[src/rtl/fetch_unit_pkg.sv]
// Shared definitions for the instruction-fetch stage: fetch FSM state
// encodings, address width, reset PC default and the NOP word.
// Used by fetch_unit (top) and fetch_queue (FETCH_QUEUE_EN build only).

package fetch_unit_pkg;

    // Instruction address width (PC and imem address).
    localparam int ADDR_W = 16;

    // Default PC loaded on reset.
    localparam logic [ADDR_W-1:0] RESET_PC_DEFAULT = 16'h0000;

    // Value held in the instruction registers when nothing has been fetched.
    localparam logic [15:0] NOP_WORD = 16'h0000;

    // Fetch FSM states; the encoding is also the fetch_state debug output.
    typedef enum logic [1:0] {
        FS_IDLE   = 2'd0,
        FS_RUN    = 2'd1,
        FS_HALTED = 2'd2
    } fetch_state_t;

    // Sequential PC increment; wraps from 16'hFFFF to 16'h0000 silently.
    function automatic logic [ADDR_W-1:0] next_pc(input logic [ADDR_W-1:0] pc);
        return pc + 1'b1;
    endfunction

endpackage

[src/rtl/fetch_queue.sv]
// Two-entry {pc, instr} prefetch FIFO used by fetch_unit when FETCH_QUEUE_EN
// is defined. Flush has priority over push/pop. A push while full and a pop
// while empty are ignored. The head reads as zero while the FIFO is empty so
// the outputs look like a freshly reset output register.

module fetch_queue
    import fetch_unit_pkg::*;
#(
    parameter int width = 16
) (
    input  logic              clk,
    input  logic              rst,
    input  logic              i_flush,
    input  logic              i_push,
    input  logic [ADDR_W-1:0] i_push_pc,
    input  logic [width-1:0]  i_push_instr,
    input  logic              i_pop,
    output logic [1:0]        o_count,
    output logic [ADDR_W-1:0] o_head_pc,
    output logic [width-1:0]  o_head_instr
);

    logic [ADDR_W-1:0] r_pc    [2];
    logic [width-1:0]  r_instr [2];
    logic              r_rd_ptr;
    logic              r_wr_ptr;
    logic [1:0]        r_count;

    logic              w_do_push;
    logic              w_do_pop;

    // Qualify requests against the current occupancy.
    always_comb begin
        w_do_push = i_push && (r_count != 2'd2);
        w_do_pop  = i_pop  && (r_count != 2'd0);
    end

    // Pointer and occupancy bookkeeping; flush empties both entries at once.
    always_ff @(posedge clk) begin
        if (rst || i_flush) begin
            r_rd_ptr <= 1'b0;
            r_wr_ptr <= 1'b0;
            r_count  <= 2'd0;
        end else begin
            if (w_do_push) begin
                r_wr_ptr <= ~r_wr_ptr;
            end
            if (w_do_pop) begin
                r_rd_ptr <= ~r_rd_ptr;
            end
            case ({w_do_push, w_do_pop})
                2'b10:   r_count <= r_count + 2'd1;
                2'b01:   r_count <= r_count - 2'd1;
                default: r_count <= r_count;
            endcase
        end
    end

    // Entry storage; written only on an accepted push, never on flush.
    always_ff @(posedge clk) begin
        if (rst) begin
            r_pc[0]    <= '0;
            r_pc[1]    <= '0;
            r_instr[0] <= width'(NOP_WORD);
            r_instr[1] <= width'(NOP_WORD);
        end else if (w_do_push && !i_flush) begin
            r_pc[r_wr_ptr]    <= i_push_pc;
            r_instr[r_wr_ptr] <= i_push_instr;
        end
    end

    // Head of the FIFO drives the decode-side outputs.
    always_comb begin
        o_count      = r_count;
        o_head_pc    = '0;
        o_head_instr = width'(NOP_WORD);
        if (r_count != 2'd0) begin
            o_head_pc    = r_pc[r_rd_ptr];
            o_head_instr = r_instr[r_rd_ptr];
        end
    end

endmodule

[src/rtl/fetch_unit.sv]
// Instruction-fetch stage. Holds the PC, drives the combinational instruction
// memory address, captures the returned word with its PC and presents both to
// decode. Execute can redirect the PC or halt fetching.
//
// Build option FETCH_QUEUE_EN: when defined, a 2-entry prefetch FIFO
// (fetch_queue) replaces the single output register so that one decode stall
// costs no bubble. When undefined, a single output register is used.
//
// Handshake to decode: if_valid/if_instr/if_pc form a valid/ready source.
// An instruction transfers on a cycle where if_valid && id_ready. While
// if_valid && !id_ready the outputs stay stable; if_valid only drops without
// a transfer on a redirect (flush) or reset.

module fetch_unit
    import fetch_unit_pkg::*;
#(
    parameter int                width    = 16,
    parameter logic [ADDR_W-1:0] RESET_PC = RESET_PC_DEFAULT
) (
    input  logic              clk,
    input  logic              rst,
    output logic [ADDR_W-1:0] imem_add,
    input  logic [width-1:0]  imem_data,
    input  logic              redirect_valid,
    input  logic [ADDR_W-1:0] redirect_pc,
    input  logic              halt_req,
    output logic              if_valid,
    input  logic              id_ready,
    output logic [width-1:0]  if_instr,
    output logic [ADDR_W-1:0] if_pc,
    output logic [1:0]        fetch_state
);

    fetch_state_t      r_state;
    logic [ADDR_W-1:0] r_pc;

    // High on a cycle where imem_data is captured and the PC advances.
    logic              w_fetch;
    // Common fetch enable: running, no redirect, no halt request.
    logic              w_fetch_allowed;

    always_comb begin
        w_fetch_allowed = (r_state == FS_RUN) && !redirect_valid && !halt_req;
    end

    // Fetch FSM and PC. Redirect outranks everything but reset and is
    // honoured in every state; halt freezes the PC until a redirect.
    always_ff @(posedge clk) begin
        if (rst) begin
            r_state <= FS_IDLE;
            r_pc    <= RESET_PC;
        end else if (redirect_valid) begin
            r_state <= FS_RUN;
            r_pc    <= redirect_pc;
        end else begin
            case (r_state)
                FS_IDLE: begin
                    // Single bubble after reset before the first fetch.
                    r_state <= FS_RUN;
                end
                FS_RUN: begin
                    if (halt_req) begin
                        r_state <= FS_HALTED;
                    end else if (w_fetch) begin
                        r_pc <= next_pc(r_pc);
                    end
                end
                FS_HALTED: begin
                    r_state <= FS_HALTED;
                end
                default: begin
                    r_state <= FS_IDLE;
                end
            endcase
        end
    end

    assign imem_add    = r_pc;
    assign fetch_state = r_state;

`ifdef FETCH_QUEUE_EN

    logic [1:0]        w_count;
    logic              w_pop;
    logic [ADDR_W-1:0] w_head_pc;
    logic [width-1:0]  w_head_instr;

    // Fetch while there is room; a full FIFO blocks fetch even if the head
    // drains this cycle. Draining continues while halted.
    always_comb begin
        w_fetch = w_fetch_allowed && (w_count != 2'd2);
        w_pop   = id_ready && (w_count != 2'd0) && !redirect_valid;
    end

    fetch_queue #(
        .width (width)
    ) u_fetch_queue (
        .clk          (clk),
        .rst          (rst),
        .i_flush      (redirect_valid),
        .i_push       (w_fetch),
        .i_push_pc    (r_pc),
        .i_push_instr (imem_data),
        .i_pop        (w_pop),
        .o_count      (w_count),
        .o_head_pc    (w_head_pc),
        .o_head_instr (w_head_instr)
    );

    assign if_valid = (w_count != 2'd0);
    assign if_instr = w_head_instr;
    assign if_pc    = w_head_pc;

`else

    logic              r_if_valid;
    logic [width-1:0]  r_if_instr;
    logic [ADDR_W-1:0] r_if_pc;

    // The slot is free when empty or being consumed this cycle, so a stall
    // release refills in the same cycle with no bubble.
    always_comb begin
        w_fetch = w_fetch_allowed && (!r_if_valid || id_ready);
    end

    // Output register: flush on redirect, capture on fetch, otherwise clear
    // once decode takes the held instruction (covers halting).
    always_ff @(posedge clk) begin
        if (rst) begin
            r_if_valid <= 1'b0;
            r_if_instr <= width'(NOP_WORD);
            r_if_pc    <= '0;
        end else if (redirect_valid) begin
            r_if_valid <= 1'b0;
        end else if (w_fetch) begin
            r_if_valid <= 1'b1;
            r_if_instr <= imem_data;
            r_if_pc    <= r_pc;
        end else if (r_if_valid && id_ready) begin
            r_if_valid <= 1'b0;
        end
    end

    assign if_valid = r_if_valid;
    assign if_instr = r_if_instr;
    assign if_pc    = r_if_pc;

`endif

endmodule

[config.mk]
export PLATFORM = ihp-sg13g2
export DESIGN_NAME = fetch_unit
export DESIGN_NICKNAME = d
export VERILOG_FILES = /design/src/rtl/fetch_unit_pkg.sv /design/src/rtl/fetch_queue.sv /design/src/rtl/fetch_unit.sv
export SDC_FILE = /design/constraint.sdc
export NUM_CORES = 1
export LEC_CHECK = 0
export ABC_AREA = 1
export ABC_CLOCK_PERIOD_IN_PS = 2000
export BUFFER_PORTS_ARGS = -buffer_cell sg13g2_buf_2
export CORE_ASPECT_RATIO = 2
export CORE_MARGIN = 22
export CORE_UTILIZATION = 40
export DETAILED_ROUTE_END_ITERATION = 10
export PLACE_DENSITY_LB_ADDON = 0.1
export SYNTH_ARGS = -nofsm -noshare
export SYNTH_HDL_FRONTEND = slang
export SYNTH_SLANG_ARGS = --single-unit
[constraint.sdc]
create_clock -name clk -period 2 [get_ports clk]
set_input_delay 0.4 -clock clk [delete_from_list [all_inputs] [get_ports clk]]
set_output_delay 0.4 -clock clk [all_outputs]
set_load 0.03 [all_outputs]
==> summary.md, run 1 <==
| Metric | Value |
|---|---|
| Metal3 Routed Length | 3.92 mm |
| R2R setup slack | around 310 ps |
| # fillers | 638 |
| Total grt overflow | 0 |
| Setup crit end kind | flip-flop |
| Fmax | 593 MHz |
| Yosys top cell area share | 57.7% |
| Clk slew on worst S/H paths | 30 ps |
| Chip Height | ~190 µm |
| Total number of vias | between 2k and 2.5k |
| CTS H-Tree Depth | 3 |
| Reg2reg end | imem_add[14] |
| Die X | about 120 µm |
| Power density over the cells | 395 nW/µm² |
| Max Root-Sink Buffers | 2 |
| Via-to-Cell Ratio | just over 5 |
| Core ar. | ~11000 µm² |
| Gpl congestion | 0.538 |
| Layout cell share with drive strength beyond 1 | 24.2% |
| ANT cells | 0 |
| # clock sinks | 51 |
| Worst hold slack | about 280 ps |
| Flops & latches, synth | 51 |
| Worst-Skew Late Latency | 180 ps |
| First-pass iteration count of the detailed router | 4 |
| Int Power | about 0.0019 W |
| Synthesized area | 4330 µm² |
| Max-Cap Viols | 0 |
| Critical path fanouts, max | 5 |
| Die Area | 22500 µm² |
| Fin Clk Skew | 2.22 ps |
| Std-Cell Rows | 38 |
| Worst r2r src | imem_add[0] |
| Post-synthesis instance total | 266 |
| PostCTS Resize Cnt | 0 |
| Initial core utilization | approximately 41% |
| DRC errors left | 0 |
| Post-layout min period | 1690 ps |
| Post-CTS setup buffers | 0 |
| Combinational cell fraction of total power | 9.7% |
| Cell variety after synth | 22 |
| Clock root cell | buf_8 |
| Fin area | ~5800 µm² |
| Syn. warnings | 1 |
| Crit Path Category | reg -> reg |
| Most frequent cell after synthesis | dfrbpq_1 |
| CTS tree | done |
| Total GRT Usage | 6.26% |
| First-pass GRT wire length | 14.7 mm |
| Max-fanout violation count | 0 |
| Commonest cells post-synth | 51 x dfrbpq_1, 50 x a21oi_1, 42 x inv_1 |
| Cell area after placement | 5530 µm² |
| Sequential share of power | 64.3% |
| WL final | about 10 mm |
| Worst Hold End | if_instr[7] |
| Wire per inst | approximately 23 µm |
| Metal4 WL post-DR | 60 µm |
| Relative slew slack | 90.7% |
| Critical path arrival | between 1500 and 2000 ps |
| PortBufs | 87 |
| CTS hold repair buffers | 0 |
| Hold path start | if_instr[7] |
| I/O Pins | 88 |
| Mean Syn Cell Area | 16.3 µm² |
| RSZ-0062 raised after global routing | no |
| Area contributors post-synth | dfrbpq_1 58%, a21oi_1 10%, o21ai_1 7.5% |
| Final Setup Violations | 0 |
| Sw frac | 18.5% |
| Iteration-0 DRC Markers | 73 |
| Min-Delay Path Class | reg -> reg |
| Post-synthesis sequential area ratio | 57.7% |
| WP data required | 2050 ps |
| Worst Max-Slew Pin Slew | 232 ps |
| Synth Flop Type | dfrbpq_1 |
| Worst hold path cell count | 2 |
| Pin count of the biggest net entering global routing | 9 |
| WL Metal2 | 5.91 mm |
| Post-route ant nets | 0 |
| Max Slew Vio Count | 0 |
| Number of failing hold endpoints at the final stage | 0 |
| Net Sw Power | between 0.0004 and 0.0005 W |
| Outcome | finished, final reports clean |
| Total CTS buffers | 9 |
| Setup_tns | 0 ps |
| Worst vdd ir | 8420 µV |
| Net count, final | 460 |
| Critical Path Start Type | flip-flop |
| Reg2Reg Depth | 10 |
| Cell taking the most area after synthesis | dfrbpq_1 |
| Clock group share of total power | 26.0% |
| Area growth syn-to-layout | 33.2% |
| Initial antenna violation count | 0 |
| Leak Pwr | 318 nW |
| Final period utilization | 84.4% |
| Well Taps | 0 |
| HPWL Detailed | a little over 8 mm |
| Vias in the first global route | roughly 2.2k |
-- area by class of cell --
type	count	area, µm²	area share, %
Tie cell	51	370	6.41
Multi-Input combinational cell	155	1460	25.3
Inverter	43	236	4.09
Clock buffer	9	212	3.68
Sequential cell	51	2500	43.3
Clock inverter	5	27.2	0.471
Timing Repair Buffer	112	971	16.8
-- stage by stage --
| stage | power [W] | cells | util, % | setup slack (ps) |
|---|---|---|---|---|
| after floorplan | 0.00161 | 316 | - | 406 |
| after global placement | 0.00170 | 412 | 52.5 | 405 |
| after detailed placement | 0.00170 | 412 | 52.5 | 319 |
| after CTS | 0.00230 | 426 | 54.7 | 304 |
| after global routing | 0.00236 | 426 | 54.7 | 136 |
| final | 0.00228 | 426 | 54.7 | 313 |
-- sequential cells by signal, summed over array words and instances, names as in the netlist --
signal       count
if_instr        16
if_pc           16
imem_add        16
fetch_state      2
if_valid         1
-- worst max path at each step --
stage                      from      endpoint  slack, ps  depth (start not counted)
finish              imem_add[0]  imem_add[14]        310                         10
global route        imem_add[0]  imem_add[14]        140                         10
CTS                 imem_add[0]  imem_add[14]        300                         10
detailed placement  imem_add[0]  imem_add[14]        320                         10
global placement    imem_add[0]  imem_add[15]        410                         10
floorplan           imem_add[1]  imem_add[14]        410                         10
-- layout by cell type, fill, tap and decap left out --
master / Yosys / layout
tiehi: 1 / 51
nor3_2: 3 / 3
buf_2: 0 / 87
nand3b_1: 2 / 2
nand2_1: 19 / 19
dfrbpq_1: 51 / 51
nand2b_2: 1 / 1
nor2_1: 9 / 9
xnor2_1: 5 / 5
o21ai_1: 36 / 36
inv_2: 1 / 1
nand2_2: 2 / 2
a21oi_1: 50 / 50
buf_1: 15 / 25
inv_1: 42 / 47
a22oi_1: 11 / 11
nor3_1: 3 / 3
a21o_1: 1 / 1
nand2b_1: 1 / 1
nand4_1: 2 / 2
nand3_1: 8 / 8
a221oi_1: 2 / 2
buf_8: 1 / 9
-- routing by layer --
layer | up-vias | track usage, % | share of wire [%]
Metal4 | 0 | 0 | 0.61
Metal3 | 14 | 8.31 | 40
Metal1 | 1200 | - | -
Metal2 | 969 | 18.0 | 60
Metal5 | - | 0 | 0
-- power by group through the flow --
stage / clock [W] / sequential (W) / combinational, W
2_1_floorplan: 0 / 0.00152 / 0.0000838
3_3_place_gp: 0 / 0.00148 / 0.000222
3_5_place_dp: 0 / 0.00148 / 0.000222
4_1_cts: 0.000609 / 0.00147 / 0.000223
5_1_grt: 0.000646 / 0.00147 / 0.000244
6_report: 0.000593 / 0.00147 / 0.000221
-- logic make-up (layout without fill, tap and decap cells) --
| logic type | Yosys count | after routing | share of synthesized area, % |
|---|---|---|---|
| compound gates | 100 | 100 | 21.7 |
| xor+xnor | 5 | 5 | 1.68 |
| buf+inv | 59 | 169 | 8.50 |
| flops | 51 | 51 | 57.7 |
| other cells | 1 | 51 | 0.168 |
| simple gates | 50 | 50 | 10.3 |
-- worst max-delay path: stages (launching register included) --
cell and delay, ps:
dfrbpq_1 250, nand2_2 100, nor3_2 150, nand4_1 190, nor3_2 200, nand4_1 250, nor3_2 170, inv_1 90
nand2b_2 40, nand3_1 60, a21oi_1 70
Note: power is estimated with default switching activity, not from simulation.
==> inputs of run 2 (changes only) <==
--- a/config.mk
+++ b/config.mk
@@ -6,7 +6,7 @@
 export NUM_CORES = 1
 export LEC_CHECK = 0
 export ABC_AREA = 1
-export ABC_CLOCK_PERIOD_IN_PS = 2000
+export ABC_CLOCK_PERIOD_IN_PS = 1700
 export BUFFER_PORTS_ARGS = -buffer_cell sg13g2_buf_2
 export CORE_ASPECT_RATIO = 2
 export CORE_MARGIN = 22
==> constraint.sdc (replaced) <==
create_clock -name clk -period 1.7 [get_ports clk]
set_input_delay 0.34 -clock clk [delete_from_list [all_inputs] [get_ports clk]]
set_output_delay 0.34 -clock clk [all_outputs]
set_load 0.03 [all_outputs]
==> summary.md, run 2 (synthesized netlist as in run 1, its figures left out) <==
| Metric | Value |
|---|---|
| Critical path arrival | 1590 ps (was 1740 ps) |
| Leak Pwr | 317 nW (was 318 nW) |
| Cell chain of the critical path | nand2_2 > nor3_2 > nand4_1 > nor3_2 > nand4_1 > buf_1 > nor2_1 > inv_1 > nand2_1 > nand3_1 > a21oi_1 (was nand2_2 > nor3_2 > nand4_1 > nor3_2 > nand4_1 > nor3_2 > inv_1 > nand2b_2 > nand3_1 > a21oi_1) |
| # clock sinks | 51 (unchanged) |
| Outcome | finished, final reports clean (unchanged) |
| Critical Path Start Type | flip-flop (unchanged) |
| Chip Height | 191 µm (unchanged) |
| Overall power | 0.00269 W (was 0.00228 W) |
| Pin count of the biggest net entering global routing | 9 (unchanged) |
| Max Root-Sink Buffers | 2 (unchanged) |
| Max Slew Vio Count | 0 (unchanged) |
| Worst-Skew Late Latency | 180 ps (about the same) |
| Gpl congestion | 0.537 (was 0.538) |
| Number of failing hold endpoints at the final stage | 0 (unchanged) |
| Clock root cell | buf_8 (unchanged) |
| Placed Instances | 413 (was 412) |
| Setup crit end kind | flip-flop (unchanged) |
| Total GRT Usage | 6.47% (was 6.26%) |
| Critical-path top delay cell | dfrbpq_1 (unchanged) |
| Most frequent cells in the layout | 89 x buf_2, 51 x dfrbpq_1, 51 x tiehi (was 87 x buf_2, 51 x dfrbpq_1, 51 x tiehi) |
| First-pass GRT wire length | 15.5 mm (was 14.7 mm) |
| DRC errors left | 0 (unchanged) |
| Max-Cap Viols | 0 (unchanged) |
| Vias in the first global route | 2253 (was 2189) |
| Fin Clk Skew | 2.11 ps (was 2.22 ps) |
| Relative slew slack | 92.2% (was 90.7%) |
| Std-Cell Rows | 38 (unchanged) |
| Worst vdd ir | 10800 µV (was 8420 µV) |
| WP data required | 1760 ps (was 2050 ps) |
| Total CTS buffers | 9 (unchanged) |
| Via-to-Cell Ratio | 5.09 (was 5.12) |
| CP peak stage delay | 240 ps (was 250 ps) |
| Final period utilization | 90.5% (was 84.4%) |
| Min-Delay Path Class | reg -> reg (unchanged) |
| Fmax | 650 MHz (was 593 MHz) |
| Crit Path Category | reg -> reg (unchanged) |
| Max-fanout violation count | 0 (unchanged) |
| Clk slew on worst S/H paths | 30 ps (about the same) |
| Area growth syn-to-layout | 33.7% (was 33.2%) |
| Core ar. | 10500 µm² (unchanged) |
| Post-layout min period | 1540 ps (was 1690 ps) |
| Die X | 118 µm (unchanged) |
| Layout cell share with drive strength beyond 1 | 24.5% (was 24.2%) |
| First-pass iteration count of the detailed router | 4 (unchanged) |
| Total number of vias | 2179 (was 2183) |
| Critical path fanouts, max | 5 (unchanged) |
| PortBufs | 87 (unchanged) |
| Post-Layout Cell Count | 428 (was 426) |
| Setup_tns | 0 ps (unchanged) |
| I/O Pins | 88 (unchanged) |
| ANT cells | 0 (unchanged) |
| WL final | 9.98 mm (was 9.89 mm) |
| CTS tree | done (unchanged) |
| Final core utilization | 54.9% (was 54.7%) |
| Post-route ant nets | 0 (unchanged) |
| Die Area | 22500 µm² (unchanged) |
| PostCTS Resize Cnt | 0 (unchanged) |
| Iteration-0 DRC Markers | 101 (was 73) |
| Well Taps | 0 (unchanged) |
| Initial antenna violation count | 0 (unchanged) |
| Initial core utilization | 41.1% (unchanged) |
| Cell family with most CP delay | simple AND/OR/NAND/NOR gates (unchanged) |
| Power density over the cells | 464 nW/µm² (was 395 nW/µm²) |
| Net count, final | 462 (was 460) |
| Wire per inst | 23.3 µm (was 23.2 µm) |
| CTS hold repair buffers | 0 (unchanged) |
| Buf+Inv Stages, Crit Path | 2 (was 1) |
| Commonest non-fill, non-tap cell in the layout | buf_2 (unchanged) |
| CTS H-Tree Depth | 3 (unchanged) |
| Final Setup Violations | 0 (unchanged) |
| HPWL Detailed | 8.19 mm (was 8.13 mm) |
| Total grt overflow | 0 (unchanged) |
| Worst Max-Slew Pin Slew | 196 ps (was 232 ps) |
[run 2: changes by cell type in the layout (fill, tap and decap cells not counted)]
cell / before / now
buf_2: 87 / 89
[run 2: area by class of cell]
| cell class | instances | area (µm²) |
|---|---|---|
| flip-flops and latches | 51 | 2500 |
| repair buffers | 114 | 989 |
| inverters | 43 | 236 |
| fillers | 646 | 4760 |
| clock buffers | 9 | 212 |
| multi-input cells | 155 | 1460 |
| clock inverters | 5 | 27.2 |
| tie cells | 51 | 370 |
[run 2: per-stage QoR]
step	area [µm²]	worst slack, ps	hold slack, ps
after floorplan	4700	106	356
after global placement	5540	214	274
after detailed placement	5540	144	279
after CTS	5780	130	289
after global routing	5790	-0.962	302
final	5790	161	284
[run 2: path summary, 6_finish.rpt]
path                startpoint           end  slack, ps  cells past startpoint
setup / recovery   imem_add[1]  imem_add[13]        160                     11
setup reg to reg   imem_add[1]  imem_add[13]        160                     11
hold reg to reg   if_instr[10]  if_instr[10]        280                      2
hold / removal    if_instr[10]  if_instr[10]        280                      2
[run 2: tightest hold or removal path: cells and delay by family (launching register included)]
kind                   cells  cell delay, ps
AO/OA/AOI/OAI              1              50
buffers and inverters      1              30
flip-flops                 1             170
[run 2: layer usage]
metal	global-route usage, %	wire, µm	vias to the layer above	part of all wire, %
Metal5	0	0	-	0
Metal4	0	97	0	0.97
Metal3	8.59	3840	18	38
Metal2	18.6	6040	952	61
Metal1	-	-	1209	-
[run 2: power breakdown]
group	internal, W	switching, W	total (W)
Clock	0.000398	0.000300	0.000698
Combinational	0.0000924	0.000167	0.000259
Sequential	0.00170	0.0000295	0.00173
[run 2: repair_timing]
| action | 4_1_cts | 5_1_grt |
|---|---|---|
| setup endpoints to repair | 0 | 2 |
| hold endpoints to repair | 0 | 0 |
| setup buffers | 0 | 1 |
==> inputs of run 3 (changes only) <==
--- a/config.mk
+++ b/config.mk
@@ -7,11 +7,12 @@
 export LEC_CHECK = 0
 export ABC_AREA = 1
 export ABC_CLOCK_PERIOD_IN_PS = 1700
-export BUFFER_PORTS_ARGS = -buffer_cell sg13g2_buf_2
 export CORE_ASPECT_RATIO = 2
 export CORE_MARGIN = 22
 export CORE_UTILIZATION = 40
+export CTS_CLUSTER_DIAMETER = 200
 export DETAILED_ROUTE_END_ITERATION = 10
+export DONT_BUFFER_PORTS = 1
 export PLACE_DENSITY_LB_ADDON = 0.1
 export SYNTH_ARGS = -nofsm -noshare
 export SYNTH_HDL_FRONTEND = slang
==> summary.md, run 3 (synthesized netlist as in run 1, its figures left out) <==
| Metric | Value |
|---|---|
| PortBufs | 0 (was 87) |
| First-pass iteration count of the detailed router | 4 (unchanged) |
| # fillers | 656 (was 646) |
| Critical Path Start Type | flip-flop (unchanged) |
| Iteration-0 DRC Markers | 77 (was 101) |
| Post-layout min period | 1500 ps (was 1540 ps) |
| I/O Pins | 88 (unchanged) |
| CTS hold repair buffers | 0 (unchanged) |
| CP peak stage delay | 220 ps (was 240 ps) |
| Setup crit end kind | flip-flop (unchanged) |
| Critical path fanouts, max | 4 (was 5) |
| Final Setup Violations | 0 (unchanged) |
| Wire per inst | 27.8 µm (was 23.3 µm) |
| Well Taps | 0 (unchanged) |
| Post-CTS setup buffers | 0 (unchanged) |
| Sw frac | 18.2% (was 18.5%) |
| Worst Max-Slew Pin Slew | 261 ps (was 196 ps) |
| Total GRT Usage | 6.12% (was 6.47%) |
| Power density over the cells | 521 nW/µm² (was 464 nW/µm²) |
| RSZ-0062 raised after global routing | no |
| Setup_tns | 0 ps (unchanged) |
| Register Area | 2500 µm² (unchanged) |
| Max Slew Vio Count | 0 (unchanged) |
| Cell family with most CP delay | simple AND/OR/NAND/NOR gates (unchanged) |
| PostCTS Resize Cnt | 0 (unchanged) |
| Net count, final | 378 (was 462) |
| Combinational cell fraction of total power | 5.2% (was 9.6%) |
| ANT cells | 0 (unchanged) |
| Number of failing hold endpoints at the final stage | 0 (unchanged) |
| Max-fanout violation count | 0 (unchanged) |
| Clock root cell | buf_8 (unchanged) |
| Std-Cell Rows | 38 (unchanged) |
| Pin count of the biggest net entering global routing | 20 (was 9) |
| Sequential share of power | 68.1% (was 64.3%) |
| Via-to-Cell Ratio | 5.43 (was 5.09) |
| Worst vdd ir | 4160 µV (was 10800 µV) |
| Max Root-Sink Buffers | 2 (unchanged) |
| Post-route ant nets | 0 (unchanged) |
| First-pass GRT wire length | 14.1 mm (was 15.5 mm) |
| Vias in the first global route | 1854 (was 2253) |
| Critical-path top delay cell | nand4_1 (was dfrbpq_1) |
| Clk slew on worst S/H paths | 30 ps (about the same) |
| Gpl congestion | 0.530 (was 0.537) |
| Total CTS buffers | 9 (unchanged) |
| Crit Path Category | reg -> reg (unchanged) |
| Relative slew slack | 89.6% (was 92.2%) |
| Fin area | 5020 µm² (was 5790 µm²) |
| WP data required | 1750 ps (was 1760 ps) |
| Initial antenna violation count | 0 (unchanged) |
| Cell chain of the critical path | nand2_2 > nor3_2 > nand4_1 > nor3_2 > nand4_1 > nor3_2 > inv_1 > nand2b_2 > nand3_1 > a21oi_1 (was nand2_2 > nor3_2 > nand4_1 > nor3_2 > nand4_1 > buf_1 > nor2_1 > inv_1 > nand2_1 > nand3_1 > a21oi_1) |
| Worst hold slack | 213 ps (was 284 ps) |
| Die Area | 22500 µm² (unchanged) |
| Net Sw Power | 0.000475 W (was 0.000496 W) |
| Most frequent cells in the layout | 51 x dfrbpq_1, 51 x tiehi, 50 x a21oi_1 (was 89 x buf_2, 51 x dfrbpq_1, 51 x tiehi) |
| Post-Layout Cell Count | 344 (was 428) |
| Core ar. | 10500 µm² (unchanged) |
| Buf+Inv Stages, Crit Path | 1 (was 2) |
| Worst-Skew Late Latency | 180 ps (about the same) |
| Placed Instances | 330 (was 413) |
| Most frequent CP cell | nor3_2 |
| Total number of vias | 1867 (was 2179) |
| Leak Pwr | 358 nW (was 317 nW) |
| DRC errors left | 0 (unchanged) |
| WL final | 9.58 mm (was 9.98 mm) |
| Cell area after placement | 4780 µm² (was 5540 µm²) |
| Int Power | 0.00214 W (was 0.00219 W) |
| Multi-input gate area | 1460 µm² (unchanged) |
| Initial core utilization | 41.1% (unchanged) |
| Total grt overflow | 0 (unchanged) |
| Fin Clk Skew | 2.51 ps (was 2.11 ps) |
| Clock group share of total power | 26.8% (was 26.0%) |
| CTS tree | done (unchanged) |
| CTS H-Tree Depth | 3 (unchanged) |
| Outcome | finished, final reports clean (unchanged) |
| Layout cell share with drive strength beyond 1 | 4.65% (was 24.5%) |
| # clock sinks | 51 (unchanged) |
| Final core utilization | 47.6% (was 54.9%) |
| Max-Cap Viols | 0 (unchanged) |
| Min-Delay Path Class | in -> reg (was reg -> reg) |
| HPWL Detailed | 7.83 mm (was 8.19 mm) |
| Chip Height | 191 µm (unchanged) |
| Critical path arrival | 1550 ps (was 1590 ps) |
| Die X | 118 µm (unchanged) |
| Final period utilization | 88.0% (was 90.5%) |
| Fmax | 669 MHz (was 650 MHz) |
| Area growth syn-to-layout | 15.9% (was 33.7%) |
run 3: changes by cell type in the layout (fill, tap and decap cells not counted):
cell   previous run  this run
buf_2            89         0
buf_1            25        30
run 3: through the flow:
| step | setup WS (ps) | total power [W] |
|---|---|---|
| floorplan | 106 | 0.00189 |
| detailed placement | 195 | 0.00193 |
| finish | 205 | 0.00262 |
| global placement | 236 | 0.00193 |
| global route | 12.6 | 0.00270 |
| CTS | 175 | 0.00264 |
run 3: power groups by stage:
stage / Clock, W / Combinational (W) / Sequential, W
6_report: 0.000700 / 0.000135 / 0.00178
5_1_grt: 0.000757 / 0.000156 / 0.00179
4_1_cts: 0.000721 / 0.000137 / 0.00178
3_5_place_dp: 0 / 0.000136 / 0.00180
3_3_place_gp: 0 / 0.000135 / 0.00180
2_1_floorplan: 0 / 0.0000985 / 0.00179
run 3: metal layers:
layer | wire [µm] | up-vias | global-route usage [%]
Metal1 | - | 1045 | -
Metal2 | 5760 | 810 | 17.9
Metal3 | 3730 | 12 | 7.89
Metal4 | 81 | 0 | 0
Metal5 | 0 | - | 0
run 3: worst register-to-register path, stage by stage, from the launching register on:
cell      delay (ps)
dfrbpq_1         190
nand2_2           80
nor3_2           140
nand4_1          200
nor3_2           130
nand4_1          220
nor3_2           160
inv_1             80
nand2b_2          30
nand3_1           70
a21oi_1           70
run 3: cell type report:
class | instances | share of cell area (%)
Clock buffer | 9 | 4.23
Clock inverter | 5 | 0.542
Inverter | 43 | 4.70
Multi-Input combinational cell | 155 | 29.1
Sequential cell | 51 | 49.8
Tie cell | 51 | 7.37
Timing Repair Buffer | 30 | 4.34
run 3: worst paths after layout:
kind | start | to | slack [ps] | cells past startpoint
setup / recovery | imem_add[1] | imem_add[14] | 200 | 10
hold / removal | rst | imem_add[8] | 210 | 1
setup reg to reg | imem_add[1] | imem_add[14] | 200 | 10
hold reg to reg | imem_add[2] | if_pc[2] | 320 | 2
